===== src/rtl/div_pkg.sv =====
// Shared types and constants for the iterative signed divider.
package div_pkg;
  localparam int DIV_WIDTH = 32;
  localparam int CNT_W     = $clog2(DIV_WIDTH);

  typedef enum logic [1:0] {
    IDLE,
    CALC,
    DONE,
    ZERO
  } div_state_e;
endpackage


===== src/rtl/div_abs_neg.sv =====
// Two's-complement conditional negate; with neg tied to the sign bit it yields |din| as unsigned.
module div_abs_neg #(
  parameter int WIDTH = 32
) (
  input  logic [WIDTH-1:0] din,
  input  logic             neg,
  output logic [WIDTH-1:0] dout
);
  assign dout = neg ? (~din + WIDTH'(1)) : din;
endmodule


===== src/rtl/seq_divider.sv =====
// Restoring signed divider, one quotient bit per cycle; MIPS DIV result placement (lo=quotient, hi=remainder).
module seq_divider
  import div_pkg::*;
#(
  parameter int WIDTH = DIV_WIDTH
) (
  input  logic             clk,
  input  logic             reset,
  input  logic             start,
  input  logic [WIDTH-1:0] a,
  input  logic [WIDTH-1:0] b,
  output logic [WIDTH-1:0] hi,
  output logic [WIDTH-1:0] lo,
  output logic             ready,
  output logic             div_zero
);
  div_state_e       state, state_nxt;
  logic [CNT_W-1:0] count;
  logic [WIDTH-1:0] rem, q, divisor;
  logic [WIDTH-1:0] a_mag, b_mag, q_fix, r_fix;
  logic             sign_q, sign_r;
  logic [WIDTH:0]   shifted, trial;
  logic             b_zero;

  assign b_zero  = (b == '0);
  // rem stays below divisor <= 2^(WIDTH-1), so WIDTH+1 bits hold the shifted value and trial sign
  assign shifted = {rem, q[WIDTH-1]};
  assign trial   = shifted - {1'b0, divisor};

  div_abs_neg #(.WIDTH(WIDTH)) u_abs_a (.din(a),   .neg(a[WIDTH-1]), .dout(a_mag));
  div_abs_neg #(.WIDTH(WIDTH)) u_abs_b (.din(b),   .neg(b[WIDTH-1]), .dout(b_mag));
  div_abs_neg #(.WIDTH(WIDTH)) u_fix_q (.din(q),   .neg(sign_q),     .dout(q_fix));
  div_abs_neg #(.WIDTH(WIDTH)) u_fix_r (.din(rem), .neg(sign_r),     .dout(r_fix));

  always_ff @(posedge clk) begin
    if (!reset) state <= IDLE;
    else        state <= state_nxt;
  end

  always_comb begin
    state_nxt = state;
    case (state)
      IDLE:    if (start) state_nxt = b_zero ? ZERO : CALC;
      CALC:    if (count == CNT_W'(WIDTH-1)) state_nxt = DONE;
      DONE:    state_nxt = IDLE;
      ZERO:    state_nxt = IDLE;
      default: state_nxt = IDLE;
    endcase
  end

  always_ff @(posedge clk) begin
    if (!reset) begin
      count    <= '0;
      rem      <= '0;
      q        <= '0;
      divisor  <= '0;
      sign_q   <= 1'b0;
      sign_r   <= 1'b0;
      hi       <= '0;
      lo       <= '0;
      ready    <= 1'b0;
      div_zero <= 1'b0;
    end else begin
      ready    <= 1'b0;
      div_zero <= 1'b0;
      case (state)
        IDLE: begin
          if (start && !b_zero) begin
            q       <= a_mag;
            divisor <= b_mag;
            rem     <= '0;
            sign_q  <= a[WIDTH-1] ^ b[WIDTH-1];
            sign_r  <= a[WIDTH-1];
            count   <= '0;
          end
        end
        CALC: begin
          count <= count + 1'b1;
          if (!trial[WIDTH]) begin
            rem <= trial[WIDTH-1:0];
            q   <= {q[WIDTH-2:0], 1'b1};
          end else begin
            rem <= shifted[WIDTH-1:0];
            q   <= {q[WIDTH-2:0], 1'b0};
          end
        end
        DONE: begin
          lo    <= q_fix;
          hi    <= r_fix;
          ready <= 1'b1;
        end
        ZERO: begin
          ready    <= 1'b1;
          div_zero <= 1'b1;
        end
        default: ;
      endcase
    end
  end
endmodule


===== config.mk =====
export PLATFORM = asap7
export DESIGN_NAME = seq_divider
export DESIGN_NICKNAME = d
export VERILOG_FILES = /design/src/rtl/div_pkg.sv /design/src/rtl/div_abs_neg.sv /design/src/rtl/seq_divider.sv
export SDC_FILE = /design/constraint.sdc
export NUM_CORES = 1
export LEC_CHECK = 0
export ABC_CLOCK_PERIOD_IN_PS = 480
export BUFFER_PORTS_ARGS = -buffer_cell BUFx2_ASAP7_75t_R
export CAP_MARGIN = 15
export CORE_UTILIZATION = 50
export CORNER = TC
export CTS_CLUSTER_DIAMETER = 15
export DETAILED_ROUTE_END_ITERATION = 8
export HOLD_SLACK_MARGIN = 2.0
export MAX_ROUTING_LAYER = M5
export PLACE_DENSITY_LB_ADDON = 0.08
export SETUP_SLACK_MARGIN = 50.0
export SKIP_CTS_REPAIR_TIMING = 1
export SYNTH_ARGS = -nofsm -noshare
export SYNTH_HDL_FRONTEND = slang
export SYNTH_SLANG_ARGS = --single-unit

===== constraint.sdc =====
# times in ps, capacitances in fF
create_clock -name clk -period 480 [get_ports clk]
set_clock_uncertainty 20 [all_clocks]
set_input_delay 24 -clock clk [delete_from_list [all_inputs] [get_ports clk]]
set_output_delay 24 -clock clk [all_outputs]
set_load 2 [all_outputs]

-- Word-level counts from Yosys, hierarchy flattened
Cells that the tools add are included.
- latch bits: 0
- bits in writable memories: 0
- bits in read-only memories: 0
- bits of input ports: 67
- memories kept: 0
- bits in registers: 171
- bitwise logic cells: 5
- magnitude comparators: 0
- $mul: 0
- shift-type cells: 0
- $add $sub $neg: 6
- muxes and demuxes: 18
- reductions and logical operators: 9
- eq/ne operators: 7
- divide/modulo/power cells: 0
- operators with widths (cell ; count):
    two-way mux 32 bit ; 7
    adder 32 x 1 -> 32 bit, second input constant ; 4
    inverter 32 bit ; 4
    one-hot mux 32 bit (2 select lines) ; 2
    subtractor 33 x 32 -> 33 bit ; 1
    zero test 32 bit ; 1
    one-hot mux 5 bit (2 select lines) ; 1
    two-way mux 2 bit ; 3
    != test 2 bit, second input constant ; 3
    one-hot mux 2 bit (3 select lines) ; 1
    AND reduction 2 bit ; 3
    adder 5 x 1 -> 5 bit, second input constant ; 1
    equality test 5 bit, second input constant ; 1
    two-way mux 5 bit ; 1
    equality test 2 bit, second input constant ; 2
    two-way mux 1 bit ; 3
    equality test 2 x 1 -> 1 bit, second input constant ; 1
    zero test 2 bit ; 1
    nonzero test 2 bit ; 1
    OR reduction 2 bit ; 1
    logical AND 1 bit ; 1
    zero test 1 bit ; 1
    XOR 1 bit ; 1

-- Logic depth before layout (Yosys ltp)
Gate-level depths: netlist (run 1).
- word-level depth: 5
- gate-level depth with buffers: 13

-- Hierarchy
Synthesis (run 1) repeated with hierarchy kept, for this count alone.
- cells, all modules: 1613
- area total of the unflattened synthesis: 199.586 µm²
- modules (own cells, without submodules) (module ; area each (µm²) ; seq. area each (µm²) ; cells an instance ; times used):
    seq_divider ; 146.981 ; 49.864 ; 1181 ; 1
    div_abs_neg ; 13.151 ; 0.000 ; 108 ; 4

-- Least setup slack after synthesis (run 1)
OpenSTA, ideal clock, no wires.
- path kind: input -> register
- start: input port b[4]
- end: register count[3]
- path slack: -11.9 ps
- arrival time: 451.8 ps
- cell stages on the path: 11
- library setup time: 20.1 ps
- cell sequence: OR5x1 -> OR5x1 -> OR4x1 -> OR4x1 -> OR2x2 -> OR5x1 -> BUFx3 -> AOI21x1 -> BUFx3 -> BUFx3 -> OA211x2
- cells in the longest elaborated chain, start to end: 5
- ends and longest elaborated chain (element ; RTL line ; RTL):
    start: declaration ; seq_divider.sv:11 ; input logic [WIDTH-1:0] b,
    zero test 32 bit ; seq_divider.sv:25 ; assign b_zero = (b == '0);
    zero test 1 bit ; seq_divider.sv:68 ; if (start && !b_zero) begin
    logical AND 1 bit ; seq_divider.sv:68 ;
    != test 2 bit (no source line) ; n/a ;
    AND reduction 2 bit (no source line) ; n/a ;
    end signal: assignment ; seq_divider.sv:78 ; count <= count + 1'b1;
    end: declaration ; seq_divider.sv:18 ; logic [CNT_W-1:0] count;
Every way passes these cells.
A chain may end at the register's enable or synchronous reset.

-- Worst setup path after layout (run 1)
- start: register divisor[0]
- end: register rem[0]
- cells in the longest elaborated chain, start to end: 3
- ends and longest elaborated chain (element ; RTL line ; RTL):
    start: declaration ; seq_divider.sv:19 ; logic [WIDTH-1:0] rem, q, divisor;
    start signal: assignment ; seq_divider.sv:70 ; divisor <= b_mag;
    subtractor 33 x 32 -> 33 bit ; seq_divider.sv:28 ; assign trial = shifted - {1'b0, divisor};
    two-way mux 32 bit ; seq_divider.sv:79 ; if (!trial[WIDTH]) begin
    one-hot mux 32 bit (2 select lines) ; seq_divider.sv:66 ; case (state)
    end signal: assignment ; seq_divider.sv:80 ; rem <= trial[WIDTH-1:0];
    end signal: assignment ; seq_divider.sv:83 ; rem <= shifted[WIDTH-1:0];
    end: declaration ; seq_divider.sv:19 ;
Every way passes these cells.

==> metrics.md, run 1 <==
| Metric | Value |
|---|---|
| Run status | `finished, final reports clean` |
| Clock slew at reported path FFs | `17 ps` |
| M2 wire length | `between 1500 and 2000 µm` |
| Sink Count | `about 170` |
| Routed length per instance | `~2.2 µm` |
| MaxCap Viol Count | `0` |
| IO Pins | `roughly 130` |
| Fin. Hold Viols | `0` |
| Initial DRC count | `408` |
| Mapped Cells | `~1500` |
| Largest cells by area after synthesis | `DFFHQNx1 (27%), XNOR2x2 (11%), AO21x1 (7.3%), AND2x2 (5.7%), OA211x2 (5.3%)` |
| Die area | `444.2 µm²` |
| First-pass iteration count of the detailed router | `4` |
| Crit path time final | `approximately 470 ps` |
| Max-slew violations | `0` |
| Hold Crit Depth | `6` |
| Most common cell after layout, fill and taps aside | `BUFx2` |
| Vias/cell | `between 7 and 8` |
| Share of the synthesized area in the top cell type | `between 20% and 30%` |
| Achievable Freq | `2128 MHz` |
| Cell variety after synth | `37` |
| Synthesized flop and latch total | `roughly 170` |
| # nets final | `1900` |
| CP endpoint kind | `register` |
| Worst-Margin Slew | `approximately 180 ps` |
| Crit share post-route | `approximately 98%` |
| Worst Hold Class | `in2reg` |
| Maximum clock path buffer count | `2` |
| M4 wire length | `347 µm` |
| Crit path DAT | `530 ps` |
| Synth area leader | `DFFHQNx1` |
| CTS tree | `done` |
| Placer Congestion | `about 0.74` |
| Global Route Usage Sum | `approximately 15%` |
| Largest stage delay, worst path | `59 ps` |
| Syn Area/Cell | `about 0.12 µm²` |
| CP Cell Sequence | `INVx2 > NAND2x2 > FAx1 > MAJx2 > OAI21x1 > AO21x1 > AO221x1 > AND4x1 > BUFx3 > AOI211x1 > BUFx3 > OR3x1 > AO32x1` |
| Final Core Density | `slightly above 60%` |
| First-pass GRT wire length | `around 6500 µm` |
| Pin count of the biggest net entering global routing | `93` |
| Root Driver | `BUFx4` |
| Layout area overhead | `22.83%` |
| Slew HR | `~43%` |
| Slowest-stage cell, CP | `DFFHQNx1` |
| Vias in the first global route | `12394` |
| Die height | `roughly 21 µm` |
| DP Area | `200.8 µm²` |
| Pre-CTS setup slack | `-10.82 ps` |
| Routed wl M3 | `between 2000 and 2500 µm` |
| Port buffer count | `roughly 130` |
| Clock Latency Late Sink | `88 ps` |
| CP dominant cell by count | `BUFx3` |
| Syn Nets | `around 1500` |
| Sequential area share after synthesis | `~27%` |
| Pwr Density | `between 6000 and 7000 nW/µm²` |
| Initial Utilization | `between 50% and 60%` |
| RSZ-0062 raised after global routing | `true` |
| HPWL after DPL | `3330 µm` |
| Final WS setup | `between 10 and 15 ps` |
| Total grt overflow | `0` |
| DR DRC count | `0` |
| Worst Path Max Fanout | `7` |
| # setup viols final | `0` |
| Pleak | `228.3 nW` |
| Design Power | `approximately 1.5 mW` |
| Mapped Area | `roughly 180 µm²` |
| Ant diodes | `0` |
| H-tree Lvls | `4` |
| Detailed Route WL | `4385 µm` |
| Worst hold margin | `just under 5 ps` |
| Reg2reg path depth | `13` |
| Post-route ant nets | `0` |
| Sequential Area | `between 40 and 50 µm²` |
| Multi-input logic area | `121.8 µm²` |
| Vias | `14790` |
| Yosys Warn Count | `1` |
| Fraction of layout instances using a drive strength above 1 | `55.01%` |
| Core Rows | `70` |
| CTS Buf Count | `17` |
| Critical path type | `reg2reg` |
| Commonest cells after routing, fill and taps aside | `BUFx2 (299), DFFHQNx1 (171), AO21x1 (151)` |
| Chip width | `about 21 µm` |
| Fin area | `roughly 220 µm²` |
| Crit start category | `register` |
| CORE AREA | `about 360 µm²` |
| Crit path required time | `540 ps` |
| Max rail drop VDD | `between 2 and 3 mV` |
| Fillers | `approximately 2100` |
## final timing paths
| kind | end | slack (ps) | from |
|---|---|---|---|
| setup / recovery | rem[0] | 10 | divisor[0] |
| setup reg to reg | rem[0] | 10 | divisor[0] |
| hold / removal | q[31] | 5 | a[30] |
| hold reg to reg | lo[26] | 44 | lo[26] |
## sequential cells by signal (all words and copies together) (netlist names)
register  cells
sign_r        1
count         5
div_zero      1
q            32
ready         1
lo           32
state         2
sign_q        1
hi           32
divisor      32
rem          32
## cell families after synthesis
family	synth area share (%)
buf+inv	7.043
xor+xnor	14.01
fa+ha+maj	1.626
flops	27.40
compound gates	28.64
simple gates	21.28
## power by group
part           total, mW  switching [mW]  leakage (nW)  internal [mW]
combinational      0.626           0.281           182          0.345
clock              0.398           0.173          8.42          0.225
sequential         0.499          0.0328          38.0          0.466
## Yosys cell counts
master      n
NOR3x1      1
AO22x1     14
AND2x2    119
AO21x1    152
AOI221x1    1
FAx1        1
INVx1     131
AOI21x1    15
OR2x2      26
OAI21x1    32
NOR2x1     40
NAND3x1    14
OA21x2     80
OA33x2      1
AO32x1     33
OR4x1      13
OR5x1       6
OA222x2    23
AO31x2      2
BUFx3       6
OAI22x1    11
NAND2x1    60
AOI211x1    6
AND3x1     54
AO222x2     1
AND5x1     15
BUFx2      90
XOR2x2     39
OA31x2      2
AND4x1     12
DFFHQNx1  171
AO221x1    10
OR3x1      59
AO211x2     1
XNOR2x2   120
MAJx2      21
OA211x2    83
## layer usage
metal | share of wire [%] | global-route usage, %
M2 | 44 | 30.90
M3 | 46 | 21.40
M4 | 7.9 | 1.724
M5 | 1.8 | 2.368
M6 | 0 | -
M7 | 0 | -
## stage by stage
| stage | instances | setup TNS [ps] |
|---|---|---|
| 2_1_floorplan | 1465 | 0 |
| 3_3_place_gp | 1756 | -61.18 |
| 3_5_place_dp | 1756 | -163.2 |
| 4_1_cts | 1788 | 0 |
| 5_1_grt | 1985 | 0 |
| 6_report | 1985 | 0 |
## worst max-delay path: cells and delay by family (launching register included)
kind | cells | cell delay (ps)
buffers and inverters | 3 | 83
AND/OR/NAND/NOR | 3 | 91
adder cells (fa/ha/maj) | 2 | 65
AO/OA/AOI/OAI | 5 | 139
flip-flops | 1 | 59
## layout make-up
class	count	area share [%]
Clock buffer	24	2.237
Clock inverter	8	0.5349
Inverter	131	2.590
Multi-Input combinational cell	1068	54.49
Sequential cell	171	22.31
Tap cell	140	1.826
Timing Repair Buffer	443	16.01
(Power assumes the default switching activity.)
==> run 2: changes to the inputs <==
Settings changed: CORE_ASPECT_RATIO set to 0.75.
==> metrics.md, run 2 (synthesized netlist as in run 1, its figures left out) <==
| Metric | Value |
|---|---|
| Root Driver | `BUFx8` |
| Max rail drop VDD | `between 5 and 6 mV` |
| Clock slew at reported path FFs | `14 ps` |
| First-pass GRT wire length | `6786 µm` |
| Global Route Usage Sum | `about 16%` |
| CTS tree | `done` |
| Most common cell after layout, fill and taps aside | `BUFx2` |
| Ant diodes | `0` |
| Pin count of the biggest net entering global routing | `between 90 and 100` |
| CORE AREA | `approximately 360 µm²` |
| Fraction of layout instances using a drive strength above 1 | `between 50% and 60%` |
| Worst r2r dst | `rem[2]` |
| Pleak | `230.2 nW` |
| Initial DRC count | `about 370` |
| Largest stage delay, worst path | `57 ps` |
| Total grt overflow | `0` |
| Hold Crit Start | `b[24]` |
| Crit start category | `register` |
| Fillers | `about 1900` |
| R2R Setup Slk | `roughly 28 ps` |
| MaxCap Viol Count | `0` |
| IO Pins | `roughly 130` |
| # nets final | `about 1900` |
| Commonest cells after routing, fill and taps aside | `BUFx2 (266), DFFHQNx1 (168), AO21x1 (151)` |
| Setup TNS | `0 ps` |
| Pwr Density | `around 7300 nW/µm²` |
| Hold Crit Depth | `6` |
| CP Cell Sequence | `INVx2 > NAND2x2 > FAx1 > MAJx2 > OAI21x1 > AO21x1 > AO221x2 > NAND3x1 > AO211x2 > BUFx12f > AND2x2 > XNOR2x2 > AO32x1` |
| Placer Congestion | `~0.66` |
| Routed length per instance | `around 2.4 µm` |
| Crit path time final | `about 450 ps` |
| Initial Utilization | `between 50% and 60%` |
| Worst Path Max Fanout | `8` |
| Slowest-stage cell, CP | `DFFHQNx1` |
| Hold Path Sink | `divisor[24]` |
| Worst Hold Class | `in2reg` |
| H-tree Lvls | `4` |
| First-pass iteration count of the detailed router | `4` |
| Maximum clock path buffer count | `2` |
| Crit path required time | `530 ps` |
| Crit path DAT | `about 500 ps` |
| Post-route ant nets | `0` |
| CP endpoint kind | `register` |
| DR DRC count | `0` |
| Layout area overhead | `22.64%` |
| Crit share post-route | `94.08%` |
| # setup viols final | `0` |
| Clock Latency Late Sink | `86 ps` |
| Chip width | `24.03 µm` |
| Max-slew violations | `0` |
| Critical path type | `reg2reg` |
| Port buffer count | `132` |
| Core Rows | `60` |
| Placed cells | `between 1500 and 2000` |
| Fin cells | `1937` |
| Run status | `finished, final reports clean` |
| R2R Path Start | `divisor[0]` |
| Vias in the first global route | `12659` |
| Bufs and invs on worst path | `2` |
| Fin. Hold Viols | `0` |
| Vias | `~15000` |
| Detailed Route WL | `roughly 4600 µm` |
| Sink Count | `171` |
| HPWL after DPL | `3329 µm` |
| Die area | `roughly 450 µm²` |
| RSZ-0062 raised after global routing | `true` |
| Cell family with the largest share of critical-path delay | `compound AO/OA/AOI/OAI gates` |
| Slew HR | `a little over a third` |
| Worst-Margin Slew | `roughly 210 ps` |
| Die height | `around 19 µm` |
| CTS Buf Count | `17` |
| Achievable Freq | `2214 MHz` |
| Vias/cell | `~7.9` |
| Reg2reg path depth | `13` |
run 2: cell types whose count changed in the layout (fill, tap and decap cells not counted), sizes merged:
cell,delta
AO211,-1
BUF,-25
CKINVDC,-2
run 2: area by class of cell:
class | instances | area (µm²) | area share (%)
Sequential cell | 171 | 49.91 | 22.36
Tap cell | 120 | 3.499 | 1.568
Timing Repair Buffer | 418 | 34.61 | 15.51
Clock inverter | 6 | 0.5686 | 0.2548
Inverter | 131 | 5.847 | 2.620
Clock buffer | 24 | 6.751 | 3.025
Multi-Input combinational cell | 1067 | 122.0 | 54.66
run 2: how the worst max path moves through the flow:
| stage | slack, ps | depth (start not counted) | start | endpoint |
|---|---|---|---|---|
| 6_report | 28 | 13 | divisor[0] | rem[2] |
| 5_1_grt | 20 | 13 | divisor[0] | rem[2] |
| 4_1_cts | -0.7 | 11 | rem[4] | rem[12] |
| 3_5_place_dp | -42 | 13 | b[0] | q[0] |
| 3_3_place_gp | -36 | 13 | b[0] | q[0] |
| 2_1_floorplan | 15 | 11 | b[0] | rem[31] |
run 2: worst register-to-register path, stage by stage, from the launching register on:
cell	delay [ps]
DFFHQNx1	57
INVx2	17
NAND2x2	12
FAx1	32
MAJx2	36
OAI21x1	10
AO21x1	30
AO221x2	45
NAND3x1	27
AO211x2	48
BUFx12f	26
AND2x2	23
XNOR2x2	33
AO32x1	29
run 2: per-stage QoR:
step / setup WS [ps] / util (%) / hold WS [ps] / cell area, µm² / power, mW
floorplan: 14.64 / - / 22.20 / 184.4 / 0.9747
global placement: -36.41 / 55.91 / 41.35 / 199.1 / 1.066
detailed placement: -42.31 / 55.91 / 41.07 / 199.1 / 1.067
CTS: -0.7132 / 57.97 / -46.01 / 206.4 / 1.553
global route: 19.69 / 62.68 / 3.271 / 223.2 / 1.663
finish: 28.40 / 62.68 / 5.575 / 223.2 / 1.622
run 2: layer usage:
layer  track usage [%]  wire, µm
M4               3.185       456
M2               30.40      1935
M3               22.19      2142
M6                   -         0
M5               2.545       112
M7                   -         0
run 2: power breakdown:
part	switching (mW)	internal (mW)	total, mW
sequential	0.0313	0.468	0.500
clock	0.188	0.303	0.491
combinational	0.287	0.343	0.630
total	0.506	1.12	1.62
==> run 3: changes to the inputs <==
Settings changed: SETUP_SLACK_MARGIN 50.0 to 15.0.
==> metrics.md, run 3 (synthesized netlist as in run 1, its figures left out) <==
| Metric | Value |
|---|---|
| Core Rows | `60` |
| DP Area | `around 200 µm²` |
| Slowest-stage cell, CP | `DFFHQNx1` |
| M2 wire length | `1929 µm` |
| Achievable Freq | `roughly 2200 MHz` |
| Hold Path Sink | `divisor[3]` |
| M4 wire length | `around 430 µm` |
| CTS tree | `done` |
| CP dominant cell by count | `AND5x2` |
| Reg2reg path depth | `11` |
| Pin count of the biggest net entering global routing | `a little under 60` |
| R2R Setup Slk | `around 19 ps` |
| IO Pins | `between 100 and 150` |
| Fin. Hold Viols | `0` |
| Port buffer count | `approximately 130` |
| Ant diodes | `0` |
| DR DRC count | `0` |
| Die area | `445.0 µm²` |
| Hold Crit Start | `b[3]` |
| Crit path required time | `524 ps` |
| Fraction of layout instances using a drive strength above 1 | `between 50% and 60%` |
| Global Route Usage Sum | `between 10% and 20%` |
| Worst Path Max Fanout | `6` |
| Routed length per instance | `around 2.4 µm` |
| Worst Hold Class | `in2reg` |
| Crit share post-route | `96.01%` |
| CP Cell Sequence | `BUFx6f > AND5x2 > AND4x2 > AND5x1 > AND5x2 > AND5x2 > AND3x1 > NOR2x1 > XNOR2x2 > AO21x1 > AND2x2` |
| Sink Count | `about 170` |
| Detailed Route WL | `4563 µm` |
| Initial Utilization | `51.11%` |
| Run status | `finished, final reports clean` |
| Internal power | `around 1.1 mW` |
| Largest stage delay, worst path | `about 65 ps` |
| Crit start category | `register` |
| Crit path DAT | `approximately 510 ps` |
| Most common cell after layout, fill and taps aside | `BUFx2` |
| Cell family with the largest share of critical-path delay | `simple AND/OR/NAND/NOR gates` |
| CORE AREA | `about 360 µm²` |
| P_sw | `about 500 µW` |
| Sequential power share | `between 30% and 40%` |
| Critical path type | `reg2reg` |
| RSZ-0062 raised after global routing | `true` |
| # nets final | `between 1500 and 2000` |
| Pwr Density | `7492 nW/µm²` |
| Max-slew violations | `0` |
| Vias | `between 15000 and 20000` |
| Pleak | `roughly 220 nW` |
| Post-route ant nets | `0` |
| Root Driver | `BUFx8` |
| H-tree Lvls | `4` |
| # setup viols final | `0` |
| Worst r2r dst | `hi[30]` |
| Clock Latency Late Sink | `about 80 ps` |
| Switch share | `a little under a third` |
| CTS Buf Count | `17` |
| Chip width | `24.03 µm` |
| Hold Crit Depth | `4` |
| R2R Path Start | `rem[0]` |
| Slew HR | `roughly a third` |
| Crit path time final | `around 460 ps` |
| Die height | `approximately 19 µm` |
| First-pass iteration count of the detailed router | `6` |
| Fin area | `~220 µm²` |
| CP endpoint kind | `register` |
| Initial DRC count | `around 470` |
| Clock slew at reported path FFs | `14 ps` |
| Routed wl M3 | `approximately 2100 µm` |
| Worst hold margin | `about 4.5 ps` |
| Maximum clock path buffer count | `2` |
| Clock network fraction of design power | `roughly a third` |
| Vias in the first global route | `approximately 13000` |
| Placer Congestion | `about 0.63` |
| Max rail drop VDD | `5.069 mV` |
| Bufs and invs on worst path | `1` |
| Vias/cell | `7.956` |
| Layout area overhead | `20.25%` |
| MaxCap Viol Count | `0` |
| Total grt overflow | `0` |
| Combinational power share | `about 37%` |
| First-pass GRT wire length | `6790 µm` |
| Worst-Margin Slew | `approximately 210 ps` |
| HPWL after DPL | `roughly 3300 µm` |
| Commonest cells after routing, fill and taps aside | `BUFx2 (257), DFFHQNx1 (171), AO21x1 (151)` |
==> run 3: cell count changes in the layout (fill, tap and decap cells not counted), sizes merged <==
cell  change
BUF      -37
==> run 3: worst max-delay path by stage <==
stage               startpoint     end  slack [ps]  cells past startpoint
global placement          b[0]   q[11]         -55                     14
CTS                     rem[0]  hi[30]           5                     11
floorplan                 b[0]   q[27]          12                     11
global route            rem[0]  hi[30]          12                     11
finish                  rem[0]  hi[30]          19                     11
detailed placement        b[0]   q[11]         -57                     14
==> run 3: worst reg2reg max path, stage delays in order (launching register included) <==
cell and delay [ps]:
DFFHQNx1 65, BUFx6f 25, AND5x2 32, AND4x2 39, AND5x1 49, AND5x2 47
AND5x2 51, AND3x1 32, NOR2x1 13, XNOR2x2 34, AO21x1 18, AND2x2 20
==> run 3: metal layers <==
layer | global-route usage [%] | part of all wire, % | vias to the layer above
M7 | - | 0 | -
M6 | - | 0 | 0
M5 | 2.133 | 2.4 | 0
M4 | 2.642 | 9.4 | 112
M3 | 22.26 | 46 | 888
M2 | 30.55 | 42 | 8324
M1 | - | - | 5793
==> run 3: area by class of cell <==
type	instances	area, µm²
inverters	131	5.788
fillers	1973	137.2
clock inverters	6	0.6561
clock buffers	26	7.538
well taps	120	3.499
multi-input cells	1067	121.2
flip-flops and latches	171	49.86
repair buffers	379	30.33
==> run 3: power by group through the flow <==
stage	clock network, mW	logic (mW)	registers [mW]
floorplan	0	0.465	0.504
global placement	0	0.560	0.512
detailed placement	0	0.561	0.512
CTS	0.537	0.565	0.500
global route	0.552	0.628	0.501
finish	0.534	0.605	0.500
==> run 3: through the flow <==
stage	util, %	instances	setup TNS [ps]	total power [mW]	worst slack [ps]
6_report	61.46	1900	0	1.639	19.14
3_3_place_gp	55.99	1729	-3354	1.072	-55.40
4_1_cts	58.29	1761	0	1.602	5.140
2_1_floorplan	-	1465	0	0.9692	11.70
5_1_grt	61.46	1900	0	1.681	11.65
3_5_place_dp	55.99	1729	-3640	1.073	-57.21
